`config.mk`:
```
export PLATFORM = ihp-sg13g2
export DESIGN_NAME = vga_scanout
export DESIGN_NICKNAME = d
export VERILOG_FILES = /design/src/rtl/vga_pkg.sv /design/src/rtl/vga_timing_gen.sv /design/src/rtl/vga_scanout.sv
export SDC_FILE = /design/constraint.sdc
export NUM_CORES = 1
export LEC_CHECK = 0
export CAP_MARGIN = 25
export CORE_ASPECT_RATIO = 1.25
export CORE_MARGIN = 24
export CORE_UTILIZATION = 55
export CTS_BUF_LIST = sg13g2_buf_4 sg13g2_buf_8 sg13g2_buf_16
export DETAILED_ROUTE_END_ITERATION = 10
export DONT_BUFFER_PORTS = 1
export PLACE_DENSITY_LB_ADDON = 0.2
export SLEW_MARGIN = 20
export SYNTH_ARGS = -nofsm -noshare
export SYNTH_HDL_FRONTEND = slang
export SYNTH_SLANG_ARGS = --single-unit
```
`constraint.sdc`:
```
create_clock -name clk -period 1.51 [get_ports clk]
set_input_delay 0.302 -clock clk [delete_from_list [all_inputs] [get_ports clk]]
set_output_delay 0.302 -clock clk [all_outputs]
set_load 0.02 [all_outputs]
```
`src/rtl/vga_pkg.sv`:
```
`default_nettype none
// +--------------------------------------------------------------------------+
// | vga_pkg : default 640x480@60 timing, pixel layout and sizing helpers      |
// | Revision: 1.0                                                            |
// +--------------------------------------------------------------------------+
package vga_pkg;

    localparam int DEF_H_VISIBLE  = 640;
    localparam int DEF_H_FRONT    = 16;
    localparam int DEF_H_SYNC     = 96;
    localparam int DEF_H_BACK     = 48;
    localparam int DEF_V_VISIBLE  = 480;
    localparam int DEF_V_FRONT    = 10;
    localparam int DEF_V_SYNC     = 2;
    localparam int DEF_V_BACK     = 33;
    localparam int DEF_COLOR_W    = 4;
    localparam int DEF_RD_LATENCY = 2;

    // Same {r,g,b} ordering, red in the MSBs, as the frame-store words.
    typedef struct packed {
        logic [DEF_COLOR_W-1:0] r;
        logic [DEF_COLOR_W-1:0] g;
        logic [DEF_COLOR_W-1:0] b;
    } pixel_t;

    function automatic int line_total(input int vis, input int fp, input int sync, input int bp);
        return vis + fp + sync + bp;
    endfunction

    function automatic int cnt_width(input int n);
        return (n <= 2) ? 1 : $clog2(n);
    endfunction

endpackage
`default_nettype wire

```
`src/rtl/vga_timing_gen.sv`:
```
`default_nettype none
// +--------------------------------------------------------------------------+
// | vga_timing_gen : h/v counters and registered counter-stage flags         |
// | Revision: 1.0                                                            |
// +--------------------------------------------------------------------------+
module vga_timing_gen
    import vga_pkg::*;
#(
    parameter int H_VISIBLE = DEF_H_VISIBLE,
    parameter int H_FRONT   = DEF_H_FRONT,
    parameter int H_SYNC    = DEF_H_SYNC,
    parameter int H_BACK    = DEF_H_BACK,
    parameter int V_VISIBLE = DEF_V_VISIBLE,
    parameter int V_FRONT   = DEF_V_FRONT,
    parameter int V_SYNC    = DEF_V_SYNC,
    parameter int V_BACK    = DEF_V_BACK
) (
    input  logic                         clk,
    input  logic                         rst_n,
    output logic                         active,
    output logic [$clog2(H_VISIBLE)-1:0] x,
    output logic [$clog2(V_VISIBLE)-1:0] y,
    output logic                         hs,
    output logic                         vs,
    output logic                         frame_start,
    output logic                         swap_pt
);

    localparam int H_TOTAL  = line_total(H_VISIBLE, H_FRONT, H_SYNC, H_BACK);
    localparam int V_TOTAL  = line_total(V_VISIBLE, V_FRONT, V_SYNC, V_BACK);
    localparam int HW       = cnt_width(H_TOTAL);
    localparam int VW       = cnt_width(V_TOTAL);
    localparam int XW       = $clog2(H_VISIBLE);
    localparam int YW       = $clog2(V_VISIBLE);
    localparam int HS_START = H_VISIBLE + H_FRONT;
    localparam int HS_END   = H_VISIBLE + H_FRONT + H_SYNC;
    localparam int VS_START = V_VISIBLE + V_FRONT;
    localparam int VS_END   = V_VISIBLE + V_FRONT + V_SYNC;

    // Counters hold the position presented next; every stage flag is a flop
    // loaded from them, so the first cycle after reset release shows (0,0).
    logic [HW-1:0] h_cnt;
    logic [VW-1:0] v_cnt;
    logic          vis;

    assign vis = (int'(h_cnt) < H_VISIBLE) && (int'(v_cnt) < V_VISIBLE);

    always_ff @(posedge clk or negedge rst_n) begin
        if (!rst_n) begin
            h_cnt       <= '0;
            v_cnt       <= '0;
            active      <= 1'b0;
            x           <= '0;
            y           <= '0;
            hs          <= 1'b0;
            vs          <= 1'b0;
            frame_start <= 1'b0;
            swap_pt     <= 1'b0;
        end else begin
            active      <= vis;
            x           <= vis ? h_cnt[XW-1:0] : '0;
            y           <= vis ? v_cnt[YW-1:0] : '0;
            hs          <= (int'(h_cnt) >= HS_START) && (int'(h_cnt) < HS_END);
            vs          <= (int'(v_cnt) >= VS_START) && (int'(v_cnt) < VS_END);
            frame_start <= (h_cnt == '0) && (v_cnt == '0);
            swap_pt     <= (h_cnt == '0) && (int'(v_cnt) == V_VISIBLE);
            if (int'(h_cnt) == H_TOTAL - 1) begin
                h_cnt <= '0;
                v_cnt <= (int'(v_cnt) == V_TOTAL - 1) ? '0 : v_cnt + 1'b1;
            end else begin
                h_cnt <= h_cnt + 1'b1;
            end
        end
    end

endmodule
`default_nettype wire

```
`src/rtl/vga_scanout.sv`:
```
`default_nettype none
// +--------------------------------------------------------------------------+
// | vga_scanout : VGA timing, frame-store fetch, double-buffer swap at vblank |
// | Option macro VGA_SCANOUT_TEST_PATTERN_EN adds test_en colour bars.        |
// | Revision: 1.0                                                            |
// +--------------------------------------------------------------------------+
module vga_scanout
    import vga_pkg::*;
#(
    parameter int H_VISIBLE  = DEF_H_VISIBLE,
    parameter int H_FRONT    = DEF_H_FRONT,
    parameter int H_SYNC     = DEF_H_SYNC,
    parameter int H_BACK     = DEF_H_BACK,
    parameter int V_VISIBLE  = DEF_V_VISIBLE,
    parameter int V_FRONT    = DEF_V_FRONT,
    parameter int V_SYNC     = DEF_V_SYNC,
    parameter int V_BACK     = DEF_V_BACK,
    parameter bit HSYNC_POL  = 1'b0,
    parameter bit VSYNC_POL  = 1'b0,
    parameter int COLOR_W    = DEF_COLOR_W,
    parameter int RD_LATENCY = DEF_RD_LATENCY
) (
    input  logic                         clk,
    input  logic                         rst_n,
`ifdef VGA_SCANOUT_TEST_PATTERN_EN
    input  logic                         test_en,
`endif
    output logic                         rd_en,
    output logic [$clog2(H_VISIBLE)-1:0] rd_x,
    output logic [$clog2(V_VISIBLE)-1:0] rd_y,
    output logic                         rd_buf,
    input  logic [3*COLOR_W-1:0]         rd_data,
    input  logic                         swap_req,
    output logic                         swap_ack,
    output logic                         front_sel,
    output logic                         frame_start,
    output logic                         hsync,
    output logic                         vsync,
    output logic                         de,
    output logic [COLOR_W-1:0]           red,
    output logic [COLOR_W-1:0]           green,
    output logic [COLOR_W-1:0]           blue
);

    localparam int XW = $clog2(H_VISIBLE);
`ifdef VGA_SCANOUT_TEST_PATTERN_EN
    localparam int DW    = 3 + XW;
    localparam int BAR_W = (H_VISIBLE / 8 > 0) ? H_VISIBLE / 8 : 1;
`else
    localparam int DW    = 3;
`endif

    logic          st_hs;
    logic          st_vs;
    logic          swap_pt;
    logic [DW-1:0] stage_flags;
    logic [DW-1:0] dly [RD_LATENCY];
    logic [DW-1:0] tail;
    logic          d_act;
    logic          d_hs;
    logic          d_vs;
    logic [3*COLOR_W-1:0] pix;

    vga_timing_gen #(
        .H_VISIBLE (H_VISIBLE),
        .H_FRONT   (H_FRONT),
        .H_SYNC    (H_SYNC),
        .H_BACK    (H_BACK),
        .V_VISIBLE (V_VISIBLE),
        .V_FRONT   (V_FRONT),
        .V_SYNC    (V_SYNC),
        .V_BACK    (V_BACK)
    ) u_timing (
        .clk         (clk),
        .rst_n       (rst_n),
        .active      (rd_en),
        .x           (rd_x),
        .y           (rd_y),
        .hs          (st_hs),
        .vs          (st_vs),
        .frame_start (frame_start),
        .swap_pt     (swap_pt)
    );

`ifdef VGA_SCANOUT_TEST_PATTERN_EN
    assign stage_flags = {rd_en, st_hs, st_vs, rd_x};
`else
    assign stage_flags = {rd_en, st_hs, st_vs};
`endif

    // Flags travel alongside the frame-store read so sync, de and colour
    // all land on the pins in the same cycle.
    always_ff @(posedge clk or negedge rst_n) begin
        if (!rst_n) begin
            for (int i = 0; i < RD_LATENCY; i++) dly[i] <= '0;
        end else begin
            dly[0] <= stage_flags;
            for (int i = 1; i < RD_LATENCY; i++) dly[i] <= dly[i-1];
        end
    end

    assign tail  = dly[RD_LATENCY-1];
    assign d_act = tail[DW-1];
    assign d_hs  = tail[DW-2];
    assign d_vs  = tail[DW-3];

`ifdef VGA_SCANOUT_TEST_PATTERN_EN
    logic [XW-1:0] d_x;
    logic [2:0]    bar;
    int            bar_idx;

    assign d_x = tail[XW-1:0];

    always_comb begin
        bar_idx = int'(d_x) / BAR_W;
        if (bar_idx > 7) bar_idx = 7;
        bar = 3'(bar_idx);
        pix = test_en ? {{COLOR_W{bar[2]}}, {COLOR_W{bar[1]}}, {COLOR_W{bar[0]}}} : rd_data;
    end
`else
    assign pix = rd_data;
`endif

    always_ff @(posedge clk or negedge rst_n) begin
        if (!rst_n) begin
            hsync <= ~HSYNC_POL;
            vsync <= ~VSYNC_POL;
            de    <= 1'b0;
            red   <= '0;
            green <= '0;
            blue  <= '0;
        end else begin
            hsync <= d_hs ? HSYNC_POL : ~HSYNC_POL;
            vsync <= d_vs ? VSYNC_POL : ~VSYNC_POL;
            de    <= d_act;
            {red, green, blue} <= d_act ? pix : '0;
        end
    end

    // The swap point sits in vertical blank, so the buffer never changes
    // while visible lines are being fetched.
    always_ff @(posedge clk or negedge rst_n) begin
        if (!rst_n) begin
            front_sel <= 1'b0;
            swap_ack  <= 1'b0;
        end else begin
            swap_ack <= swap_pt && swap_req;
            if (swap_pt && swap_req) front_sel <= ~front_sel;
        end
    end

    assign rd_buf = front_sel;

endmodule
`default_nettype wire
```
==> flow_summary.rst, run 1 <==
.. list-table::
   :header-rows: 1

   * - Metric
     - Value
   * - Setup violation total in the final timing report
     - 0
   * - Placed standard-cell area
     - 0.004563 mm²
   * - Commonest cells in the netlist
     - 67 x dfrbpq_1, 39 x and2_1, 10 x xnor2_1
   * - Clock buffer count from CTS
     - 17
   * - Average cell area after synthesis
     - approximately 23 µm²
   * - Path length in cells of the critical path
     - 5
   * - Sequential share of the synthesized area
     - between 70% and 80%
   * - Number of placement rows
     - 26
   * - Number of antenna violations at the first check in global routing
     - 0
   * - Clock Sinks
     - 67
   * - Delay-heaviest family, CP
     - simple AND/OR/NAND/NOR gates
   * - Violation count after the first detailed-route iteration
     - 180
   * - Portion of synthesized cell area occupied by the leading cell type
     - 71.31%
   * - Pleak
     - 198.7 nW
   * - Maximum number of pins on one net before global-route repair
     - 27
   * - Clock slew seen by the registers of the worst setup and hold paths
     - 0.03 ns
   * - First-pass GRT wire length
     - 11930 µm
   * - Number of buffer and inverter instances along the worst setup path
     - 1
   * - Final period utilization
     - roughly 84%
   * - TritonCTS clock tree
     - done
   * - Main area contributors after synthesis
     - dfrbpq_1 71%, and2_1 7.7%, xnor2_1 3.2%
   * - Critical path's largest stage delay
     - 0.29 ns
   * - Switching part of the total
     - 14.27%
   * - Remaining global-route overflow
     - 0
   * - PD cells
     - 824.7 mW/mm²
   * - Clock insertion delay at the later pin of the skew report
     - about 0.45 ns
   * - Die outline width
     - about 130 µm
   * - Total DRC errors in the routed layout
     - 0
   * - Level count of the clock H-tree
     - 4
   * - Area of the mapped netlist
     - 0.004603 mm²
   * - Cell with the most instances after synthesis
     - dfrbpq_1
   * - Endpoint type of the worst setup path
     - flip-flop
   * - Die Footprint
     - 0.01951 mm²
   * - Worst Path Max Fanout
     - 8
   * - Hold Fails Final Rpt
     - 0
   * - Post-synth top flop
     - dfrbpq_1
   * - Count of TritonRoute iterations in the first routing pass
     - 4
   * - Number of global-route vias before repair
     - between 1500 and 2000
   * - Max-slew violation count
     - 0
   * - Placeable Area
     - 0.008020 mm²
   * - Clock Power Share
     - approximately 48%
   * - Total Power
     - 4.714 mW
   * - Count of state elements after synthesis
     - 67
   * - Number of antenna-violating nets in the routed design
     - 0
   * - Crit-path slowest cell
     - and4_1
   * - Type of the most critical hold path
     - flip-flop to flip-flop
   * - Boundary pin count
     - 54
   * - Post-route cell area
     - roughly 0.0057 mm²
   * - Number of cells on the worst reg-to-reg path
     - 5
   * - Util after Layout
     - 71.27%
   * - Die Y-Extent
     - between 150 and 200 µm
   * - Data arrival time of the worst path
     - between 1.5 and 2 ns
   * - Final RePlAce weighted congestion
     - 0.5941
   * - Warnings, synthesis
     - 1
   * - Clock skew
     - 0.01001 ns
   * - Number of diodes
     - 0
   * - Total Nets Final
     - 259
   * - Root buffer selected by CTS
     - buf_4
   * - Initial Util
     - 57.40%
   * - CP dominant cell by count
     - and4_1
   * - Failing checks
     - max-fanout violations
   * - HPWL after DPL
     - 4803 µm
   * - Net count of the mapped netlist
     - 214
   * - Crit-path cells
     - and4_1 > and4_1 > buf_1 > nand2_1 > xnor2_1
   * - Area growth from synthesis to layout
     - 24.16%
   * - Outcome
     - complete, but fails checks
   * - Peak clock frequency supported by timing
     - just under 800 MHz
   * - Synthesized instance count
     - around 200
   * - GRT Total Usage
     - 5.777%
   * - Worst-case clock buffer depth
     - 2
   * - Max capacitance violation total
     - 0
   * - Unrepaired setup endpoints after global routing
     - no
   * - Fraction of layout instances using a drive strength above 1
     - 7.451%
   * - Critical path start-end classification
     - flip-flop to flip-flop
   * - Number of buffer cells added on primary ports
     - 0
   * - Via density per instance
     - 6.447
   * - Well tap count
     - 0
   * - Post-layout min period
     - 1.273 ns
   * - Post-CTS setup-driven buffer insertion count
     - 0
   * - CP startpoint kind
     - flip-flop
   * - Actual transition at the worst max-transition pin
     - 0.3219 ns
   * - Register-to-register setup slack
     - roughly 0.24 ns
   * - Count of distinct cell types in the synthesized netlist
     - 26
   * - Total via count after detailed routing
     - 1644
   * - Average wire per cell in the routed design
     - 30.27 µm
   * - Pins over their fanout limit
     - 1
   * - Pint
     - 4.041 mW
   * - Worst hold path depth
     - 0
   * - Combinational share of power
     - under 10%
   * - Summed negative setup slack over all endpoints
     - 0 ns
   * - Maximum vdd drop
     - 6.442 mV
   * - Critical Path RT
     - 1.84 ns
   * - Sequential share of power
     - about 51%
   * - Power spent charging and discharging nets
     - 0.6729 mW
   * - Total wirelength of the detailed-routed design
     - 7719 µm
   * - Relative slew slack
     - 87.16%
   * - Cell taking the most area after synthesis
     - dfrbpq_1
==> worst register-to-register path, stage by stage, from the launching register on <==
cell	delay, ns
dfrbpq_1	0.25
and4_1	0.26
and4_1	0.29
buf_1	0.16
nand2_1	0.09
xnor2_1	0.10
==> worst paths after layout <==
path                                   start                 to
setup / recovery           u_timing.h_cnt[0]  u_timing.v_cnt[1]
hold / removal                   u_timing.vs             dly[3]
setup reg to reg           u_timing.h_cnt[0]  u_timing.v_cnt[1]
hold reg to reg                  u_timing.vs             dly[3]
max in group asynchronous              rst_n              hsync
min in group asynchronous              rst_n           swap_ack
==> kinds of logic (layout without fill, tap and decap cells) <==
kind of cell	Yosys count	in the layout	share of synthesized area, %
flip-flops	67	67	71.31
AO/OA/AOI/OAI	13	13	2.837
buffers and inverters	20	76	3.548
multiplexers	1	1	0.3942
XOR/XNOR	13	13	4.099
AND/OR/NAND/NOR	85	85	17.82
==> state kept, by name, indices dropped and copies added (netlist names) <==
register              cells
blue                      4
de                        1
dly                       3
front_sel                 1
green                     4
hsync                     1
red                       4
swap_ack                  1
tail                      3
u_timing.active           1
u_timing.frame_start      1
u_timing.h_cnt           10
u_timing.hs               1
u_timing.swap_pt          1
u_timing.v_cnt           10
u_timing.vs               1
u_timing.x               10
u_timing.y                9
vsync                     1
==> metrics by stage <==
step | std cells | hold slack [ns] | setup WS [ns]
after floorplan | 199 | 0.1836 | 0.4174
after global placement | 198 | 0.1845 | 0.3424
after detailed placement | 198 | 0.1842 | 0.2873
after CTS | 244 | 0.1903 | 0.2664
after global routing | 255 | 0.1928 | 0.1484
final | 255 | 0.1929 | 0.2367
==> what timing repair did <==
action                                 in CTS  in global routing
gates resized for setup                     0                  0
hold buffers                               16                  0
endpoints found under the hold margin      40                  0
==> cells in the final DEF, fill, tap and decap left out <==
master,netlist,final
nand3_1,8,8
xnor2_1,10,10
mux2_1,1,1
dlygate4sd3_1,0,16
a21oi_1,6,6
nand3b_1,2,2
buf_16,0,16
nand4_1,8,8
a221oi_1,2,2
nor2_1,6,6
or4_1,2,2
buf_1,5,22
o21ai_1,4,4
and4_1,3,3
inv_1,8,21
nand2_1,6,6
dfrbpq_1,67,67
nor4_1,2,2
buf_4,1,1
a22oi_1,1,1
and3_1,1,1
nor3_2,2,2
or2_1,1,1
and2_1,39,39
xor2_1,3,3
nor3_1,5,5
==> power by group through the flow <==
stage	Sequential [mW]	Clock [mW]	Combinational, mW
after floorplan	2.41	0	0.00629
after global placement	2.41	0	0.00698
after detailed placement	2.41	0	0.00736
after CTS	2.38	2.28	0.0551
after global routing	2.38	2.38	0.0686
final	2.38	2.27	0.0622
==> final cells by class <==
type | count | area, µm²
multi-input cells | 112 | 1158
repair buffers | 38 | 420.9
flip-flops and latches | 67 | 3282
inverters | 8 | 43.55
fillers | 299 | 2304
clock inverters | 13 | 70.76
clock buffers | 17 | 740.3
==> metal layers <==
layer,global-route usage (%),routed length (µm),up-vias
Metal1,-,-,826
Metal2,16.18,4300,775
Metal3,8.063,3247,43
Metal4,0,171,0
Metal5,0,0,-
Power figures use the tool's default switching activity.
==> run 2: changes to the inputs <==
--- a/config.mk
+++ b/config.mk
@@ -8,7 +8,7 @@
 export CAP_MARGIN = 25
 export CORE_ASPECT_RATIO = 1.25
 export CORE_MARGIN = 24
-export CORE_UTILIZATION = 55
+export CORE_UTILIZATION = 54
 export CTS_BUF_LIST = sg13g2_buf_4 sg13g2_buf_8 sg13g2_buf_16
 export DETAILED_ROUTE_END_ITERATION = 10
 export DONT_BUFFER_PORTS = 1
==> constraint.sdc (replaced) <==
create_clock -name clk -period 1.03 [get_ports clk]
set_input_delay 0.206 -clock clk [delete_from_list [all_inputs] [get_ports clk]]
set_output_delay 0.206 -clock clk [all_outputs]
set_load 0.02 [all_outputs]
==> flow_summary.rst, run 2 (synthesis results as in run 1) <==
.. list-table::
   :header-rows: 1

   * - Metric
     - Value
   * - Outcome
     - complete, but fails checks
   * - Failing checks
     - negative hold slack, max-fanout violations
   * - Largest registers
     - u_timing.h_cnt (10), u_timing.v_cnt (10), u_timing.x (10)
   * - Clock slew seen by the registers of the worst setup and hold paths
     - 0.03 ns (about the same)
   * - TritonCTS clock tree
     - done
   * - Final period utilization
     - 96.34% (+12 points)
   * - Type of the most critical hold path
     - primary input to asynchronous set/reset pin
   * - Count of TritonRoute iterations in the first routing pass
     - 4 (unchanged)
   * - Critical path start-end classification
     - flip-flop to flip-flop
   * - Maximum vdd drop
     - 5.193 mV (-19%)
   * - Via density per instance
     - 5.955 (-7.6%)
   * - Violation count after the first detailed-route iteration
     - 134 (-26%)
   * - Hold buffers post-CTS
     - 13 (-3)
   * - Number of antenna violations at the first check in global routing
     - 0 (unchanged)
   * - Total via count after detailed routing
     - 1572 (-4.4%)
   * - Most common cell after layout, fill and taps aside
     - dfrbpq_1
   * - Pleak
     - 201.8 nW (+1.5%)
   * - Level count of the clock H-tree
     - 4 (unchanged)
   * - Worst-case clock buffer depth
     - 2 (unchanged)
   * - Die Y-Extent
     - 151.2 µm (+0.63%)
   * - Max capacitance violation total
     - 0 (unchanged)
   * - Most used cells in the layout excluding fill and tap cells
     - 61 x dfrbpq_1, 37 x and2_1, 24 x buf_1
   * - Number of antenna-violating nets in the routed design
     - 0 (unchanged)
   * - PD cells
     - 1189 mW/mm² (+44%)
   * - Root buffer selected by CTS
     - buf_4
   * - Top layer in use
     - Metal4
   * - Setup violation total in the final timing report
     - 0 (unchanged)
   * - Number of diodes
     - 0 (unchanged)
   * - Number of placement rows
     - 26 (unchanged)
   * - Clock skew
     - 0.01184 ns (+0.001836 ns)
   * - Relative slew slack
     - 87.10% (about the same)
   * - Final RePlAce weighted congestion
     - 0.6226 (+4.8%)
   * - GRT Total Usage
     - 5.586% (-0.19 points)
   * - Data arrival time of the worst path
     - 1.33 ns (-0.27 ns)
   * - Metal2 wire length
     - 4210 µm (-2.1%)
   * - Maximum number of pins on one net before global-route repair
     - 68 (+150%)
   * - HPWL after DPL
     - 5003 µm (+4.2%)
   * - Boundary pin count
     - 54 (unchanged)
   * - Remaining global-route overflow
     - 0 (unchanged)
   * - Clock insertion delay at the later pin of the skew report
     - 0.45 ns (about the same)
   * - Hold WS
     - -0.1341 ns (-0.3270 ns)
   * - Routed wl Metal3
     - 3520 µm (+8.4%)
   * - Number of buffer cells added on primary ports
     - 0 (unchanged)
   * - Die Footprint
     - 0.01975 mm² (+1.2%)
   * - Well tap count
     - 0 (unchanged)
   * - Total DRC errors in the routed layout
     - 0 (unchanged)
   * - Pins over their fanout limit
     - 1 (unchanged)
   * - Util after Layout
     - 71.31% (about the same)
   * - Endpoint type of the worst setup path
     - flip-flop
   * - Summed negative setup slack over all endpoints
     - 0 ns (unchanged)
   * - Placeable Area
     - 0.008114 mm² (+1.2%)
   * - Die outline width
     - 130.6 µm (+0.58%)
   * - Fraction of layout instances using a drive strength above 1
     - 14.39% (+6.9 points)
   * - Total Power
     - 6.880 mW (+46%)
   * - Average wire per cell in the routed design
     - 29.56 µm (-2.3%)
   * - Actual transition at the worst max-transition pin
     - 0.3234 ns (+0.001525 ns)
   * - Max-slew violation count
     - 0 (unchanged)
   * - Worst Path Max Fanout
     - 5 (-3)
   * - Critical Path RT
     - 1.37 ns (-0.47 ns)
   * - Number of global-route vias before repair
     - 1580 (-1.6%)
   * - Unrepaired setup endpoints after global routing
     - yes
   * - Clock Sinks
     - 67 (unchanged)
   * - Metal4 wire length
     - 73 µm (-57%)
   * - First-pass GRT wire length
     - 11840 µm (-0.79%)
   * - Area growth from synthesis to layout
     - 25.70%
   * - Total Nets Final
     - 266 (+2.7%)
   * - Peak clock frequency supported by timing
     - 1008 MHz (+28%)
   * - Initial Util
     - 56.73% (-0.67 points)
   * - Clock buffer count from CTS
     - 17 (unchanged)
   * - Total wirelength of the detailed-routed design
     - 7804 µm (+1.1%)
   * - Hold Fails Final Rpt
     - 67 (+67)
   * - CP startpoint kind
     - flip-flop
   * - Post-layout min period
     - 0.9923 ns (-0.2811 ns)
-- run 2: final timing paths --
kind / start / end / slack (ns) / cells after the start
setup / recovery: u_timing.h_cnt[2] / u_timing.v_cnt[4] / 0.04 / 5
hold / removal: rst_n / red[2] / -0.13 / 0
setup reg to reg: u_timing.h_cnt[2] / u_timing.v_cnt[4] / 0.04 / 5
hold reg to reg: u_timing.hs / dly[4] / 0.19 / 0
max in group asynchronous: rst_n / u_timing.h_cnt[0] / 1.13 / 0
min in group clk: u_timing.hs / dly[4] / 0.19 / 0
-- run 2: what timing repair did --
| action | 4_1_cts | 5_1_grt |
|---|---|---|
| hold endpoints to repair | 81 | 67 |
| setup buffers | 0 | 5 |
| pin swaps | 1 | 4 |
| setup endpoints to repair | 6 | 27 |
| gates resized for setup | 3 | 8 |
-- run 2: report_power, final --
| group | switching [mW] | internal [mW] | total (mW) |
|---|---|---|---|
| registers | 0.0203 | 3.48 | 3.50 |
| clock network | 0.927 | 2.41 | 3.34 |
| logic | 0.00935 | 0.0344 | 0.0438 |
| total | 0.957 | 5.92 | 6.88 |
-- run 2: layer usage --
metal   track usage [%]  vias up
Metal5                0        -
Metal4                0        0
Metal3            8.650       18
Metal2            14.32      722
Metal1                -      832
-- run 2: worst max-delay path, stage by stage (launching register included) --
cell and delay [ns]:
dfrbpq_2 0.19, and4_1 0.16, and4_2 0.18, buf_2 0.10, nand4_1 0.13, xnor2_1 0.11
-- run 2: cell type report --
cell class                      count  area [µm²]
Fill cell                         303        2328
Inverter                            8       43.55
Clock inverter                     15       81.65
Sequential cell                    67        3293
Multi-Input combinational cell    112        1168
Timing Repair Buffer               45       459.0
Clock buffer                       17       740.3
-- run 2: through the flow --
| stage | instance area [µm²] | hold slack [ns] | std cells | setup slack, ns |
|---|---|---|---|---|
| global placement | 4692 | 0.1838 | 214 | 0.02637 |
| finish | 5786 | -0.1341 | 264 | 0.03774 |
| CTS | 5732 | -0.1089 | 259 | 0.01147 |
| global route | 5786 | -0.1200 | 264 | -0.01855 |
| detailed placement | 4692 | 0.1842 | 214 | -0.03272 |
| floorplan | 4619 | 0.1836 | 199 | -0.01053 |
==> run 3: changes to the inputs <==
--- a/config.mk
+++ b/config.mk
@@ -8,11 +8,12 @@
 export CAP_MARGIN = 25
 export CORE_ASPECT_RATIO = 1.25
 export CORE_MARGIN = 24
-export CORE_UTILIZATION = 54
+export CORE_UTILIZATION = 25
 export CTS_BUF_LIST = sg13g2_buf_4 sg13g2_buf_8 sg13g2_buf_16
 export DETAILED_ROUTE_END_ITERATION = 10
 export DONT_BUFFER_PORTS = 1
 export PLACE_DENSITY_LB_ADDON = 0.2
+export RECOVER_POWER = 100
 export SLEW_MARGIN = 20
 export SYNTH_ARGS = -nofsm -noshare
 export SYNTH_HDL_FRONTEND = slang
==> flow_summary.rst, run 3 (synthesis results as in run 1) <==
.. list-table::
   :header-rows: 1

   * - Metric
     - Value
   * - Outcome
     - complete, but fails checks
   * - Failing checks
     - max-fanout violations
   * - Critical Path RT
     - 1.20 ns (-0.17 ns)
   * - Number of placement rows
     - 39 (+50%)
   * - TritonCTS clock tree
     - done
   * - Summed negative setup slack over all endpoints
     - 0 ns (unchanged)
   * - Average wire per cell in the routed design
     - 29.22 µm (-1.2%)
   * - Most used cells in the layout excluding fill and tap cells
     - 63 x dfrbpq_1, 38 x and2_1, 25 x buf_1
   * - Via density per instance
     - 5.735 (-3.7%)
   * - CP dominant cell by count
     - and4_1
   * - Root buffer selected by CTS
     - buf_8
   * - Max capacitance violation total
     - 0 (unchanged)
   * - GRT Total Usage
     - 3.359% (-2.2 points)
   * - Post-Place Worst Slack
     - -0.01056 ns (+0.02216 ns)
   * - Relative slew slack
     - 91.34% (+4.2 points)
   * - Actual transition at the worst max-transition pin
     - 0.2172 ns (-0.1063 ns)
   * - First-pass GRT wire length
     - 11740 µm (-0.79%)
   * - Worst Path Max Fanout
     - 7 (+2)
   * - Unrepaired setup endpoints after global routing
     - yes
   * - Worst-case clock buffer depth
     - 2 (unchanged)
   * - Final setup slack of the worst path
     - 0.03063 ns (-0.007116 ns)
   * - Number of antenna-violating nets in the routed design
     - 0 (unchanged)
   * - Area growth from synthesis to layout
     - 26.84%
   * - CP startpoint kind
     - flip-flop
   * - Delay-heaviest family, CP
     - simple AND/OR/NAND/NOR gates
   * - Pleak
     - 793.2 nW (+290%)
   * - Endpoint type of the worst setup path
     - flip-flop
   * - Die outline width
     - 169.4 µm (+30%)
   * - Final RePlAce weighted congestion
     - 0.5331 (-14%)
   * - Fraction of layout instances using a drive strength above 1
     - 14.39% (unchanged)
   * - Count of TritonRoute iterations in the first routing pass
     - 4 (unchanged)
   * - PD cells
     - 1167 mW/mm² (-1.8%)
   * - Number of antenna violations at the first check in global routing
     - 0 (unchanged)
   * - Die Footprint
     - 0.03382 mm² (+71%)
   * - Most common cell after layout, fill and taps aside
     - dfrbpq_1
   * - Clock buffer count from CTS
     - 17 (unchanged)
   * - Setup violation total in the final timing report
     - 0 (unchanged)
   * - Clock slew seen by the registers of the worst setup and hold paths
     - 0.03 ns (about the same)
   * - Total DRC errors in the routed layout
     - 0 (unchanged)
   * - Data arrival time of the worst path
     - 1.17 ns (-0.16 ns)
   * - Clock insertion delay at the later pin of the skew report
     - 0.30 ns (-0.15 ns)
   * - Level count of the clock H-tree
     - 4 (unchanged)
   * - Number of global-route vias before repair
     - 1632 (+3.3%)
   * - Die Y-Extent
     - 199.7 µm (+32%)
   * - Total Power
     - 6.815 mW (-0.95%)
   * - Clock Sinks
     - 67 (unchanged)
   * - Violation count after the first detailed-route iteration
     - 30 (-78%)
   * - Critical path start-end classification
     - flip-flop to flip-flop
   * - Number of diodes
     - 0 (unchanged)
   * - Largest registers
     - u_timing.h_cnt (10), u_timing.v_cnt (10), u_timing.x (10)
   * - Crit-path slowest cell
     - dfrbpq_2
   * - Number of buffer cells added on primary ports
     - 0 (unchanged)
   * - Maximum number of pins on one net before global-route repair
     - 68 (unchanged)
   * - Critical path's largest stage delay
     - 0.18 ns (about the same)
   * - Number of buffer and inverter instances along the worst setup path
     - 1 (unchanged)
   * - Total Nets Final
     - 268 (+0.75%)
   * - Pins over their fanout limit
     - 1 (unchanged)
   * - Initial Util
     - 25.81% (-31 points)
   * - Final period utilization
     - 97.03% (+0.69 points)
   * - Util after Layout
     - 32.74% (-39 points)
   * - Well tap count
     - 0 (unchanged)
   * - Boundary pin count
     - 54 (unchanged)
   * - Clock skew
     - 0.01411 ns (+0.002269 ns)
   * - Filler cell count
     - 1132 (+270%)
   * - Total via count after detailed routing
     - 1514 (-3.7%)
   * - Maximum vdd drop
     - 12.40 mV (+140%)
   * - Post-layout min period
     - 0.9994 ns (+0.007116 ns)
   * - Hold Fails Final Rpt
     - 0 (-100%)
   * - Type of the most critical hold path
     - primary input to asynchronous set/reset pin
   * - Total wirelength of the detailed-routed design
     - 7714 µm (-1.2%)
   * - Max-slew violation count
     - 0 (unchanged)
   * - Crit-path cells
     - and4_1 > and4_1 > buf_8 > nand4_1 > xnor2_1
   * - Placeable Area
     - 0.01783 mm² (+120%)
   * - HPWL after DPL
     - 5419 µm (+8.3%)
   * - Peak clock frequency supported by timing
     - 1001 MHz (-0.71%)
   * - Remaining global-route overflow
     - 0 (unchanged)
-- run 3: changes by cell type in the layout (fill, tap and decap cells not counted), sizes merged --
| cell | change |
|---|---|
| inv | -2 |
| dlygate4sd3 | -1 |
| buf | +3 |
-- run 3: worst paths after layout --
kind                                         from                end  slack (ns)  cells past startpoint
min in group clk                         swap_req           swap_ack        0.03                      1
worst min register to register             dly[5]            tail[2]        0.19                      0
worst max register to register  u_timing.h_cnt[0]  u_timing.v_cnt[8]        0.03                      5
max in group asynchronous                   rst_n  u_timing.h_cnt[3]        0.94                      0
worst min-delay path                        rst_n      u_timing.y[5]        0.03                      0
worst max-delay path            u_timing.h_cnt[0]  u_timing.v_cnt[8]        0.03                      5
-- run 3: stage by stage --
stage | cell area (µm²) | instances | hold WS [ns]
3_5_place_dp | 4746 | 219 | 0.1842
2_1_floorplan | 4619 | 199 | 0.1836
3_3_place_gp | 4746 | 219 | 0.1843
5_1_grt | 5839 | 264 | 0.01569
4_1_cts | 5766 | 261 | 0.01220
6_report | 5839 | 264 | 0.02644
-- run 3: per-layer routing --
metal,routed length [µm],up-vias,track usage (%)
Metal3,3210,20,4.922
Metal2,4436,652,8.985
Metal5,1,-,0
Metal1,-,840,-
Metal4,65,2,0
-- run 3: what timing repair did --
item | CTS | global route
hold endpoints to repair | 12 | 0
gates cloned | 0 | 0
hold buffers | 12 | 0
resized for setup | 2 | 10
setup buffers | 0 | 4
pin swaps | 1 | 7
endpoints found under the setup margin | 5 | 23
-- run 3: cell type report --
cell class | count | area [µm²] | area share, %
clock inverters | 13 | 70.76 | 1.212
clock buffers | 17 | 749.3 | 12.83
inverters | 8 | 43.55 | 0.7458
flip-flops and latches | 67 | 3290 | 56.34
repair buffers | 47 | 502.6 | 8.608
multi-input cells | 112 | 1183 | 20.26
-- run 3: worst reg2reg max path, stage delays in order (launching register included) --
cell and delay, ns:
dfrbpq_2 0.18, and4_1 0.18, and4_1 0.18, buf_8 0.10, nand4_1 0.12, xnor2_1 0.12
-- run 3: where the power goes --
group | internal [mW] | total, mW | switching [mW]
Combinational | 0.0323 | 0.0382 | 0.00588
Clock | 2.36 | 3.27 | 0.915
Sequential | 3.48 | 3.50 | 0.0200
Total | 5.87 | 6.81 | 0.941
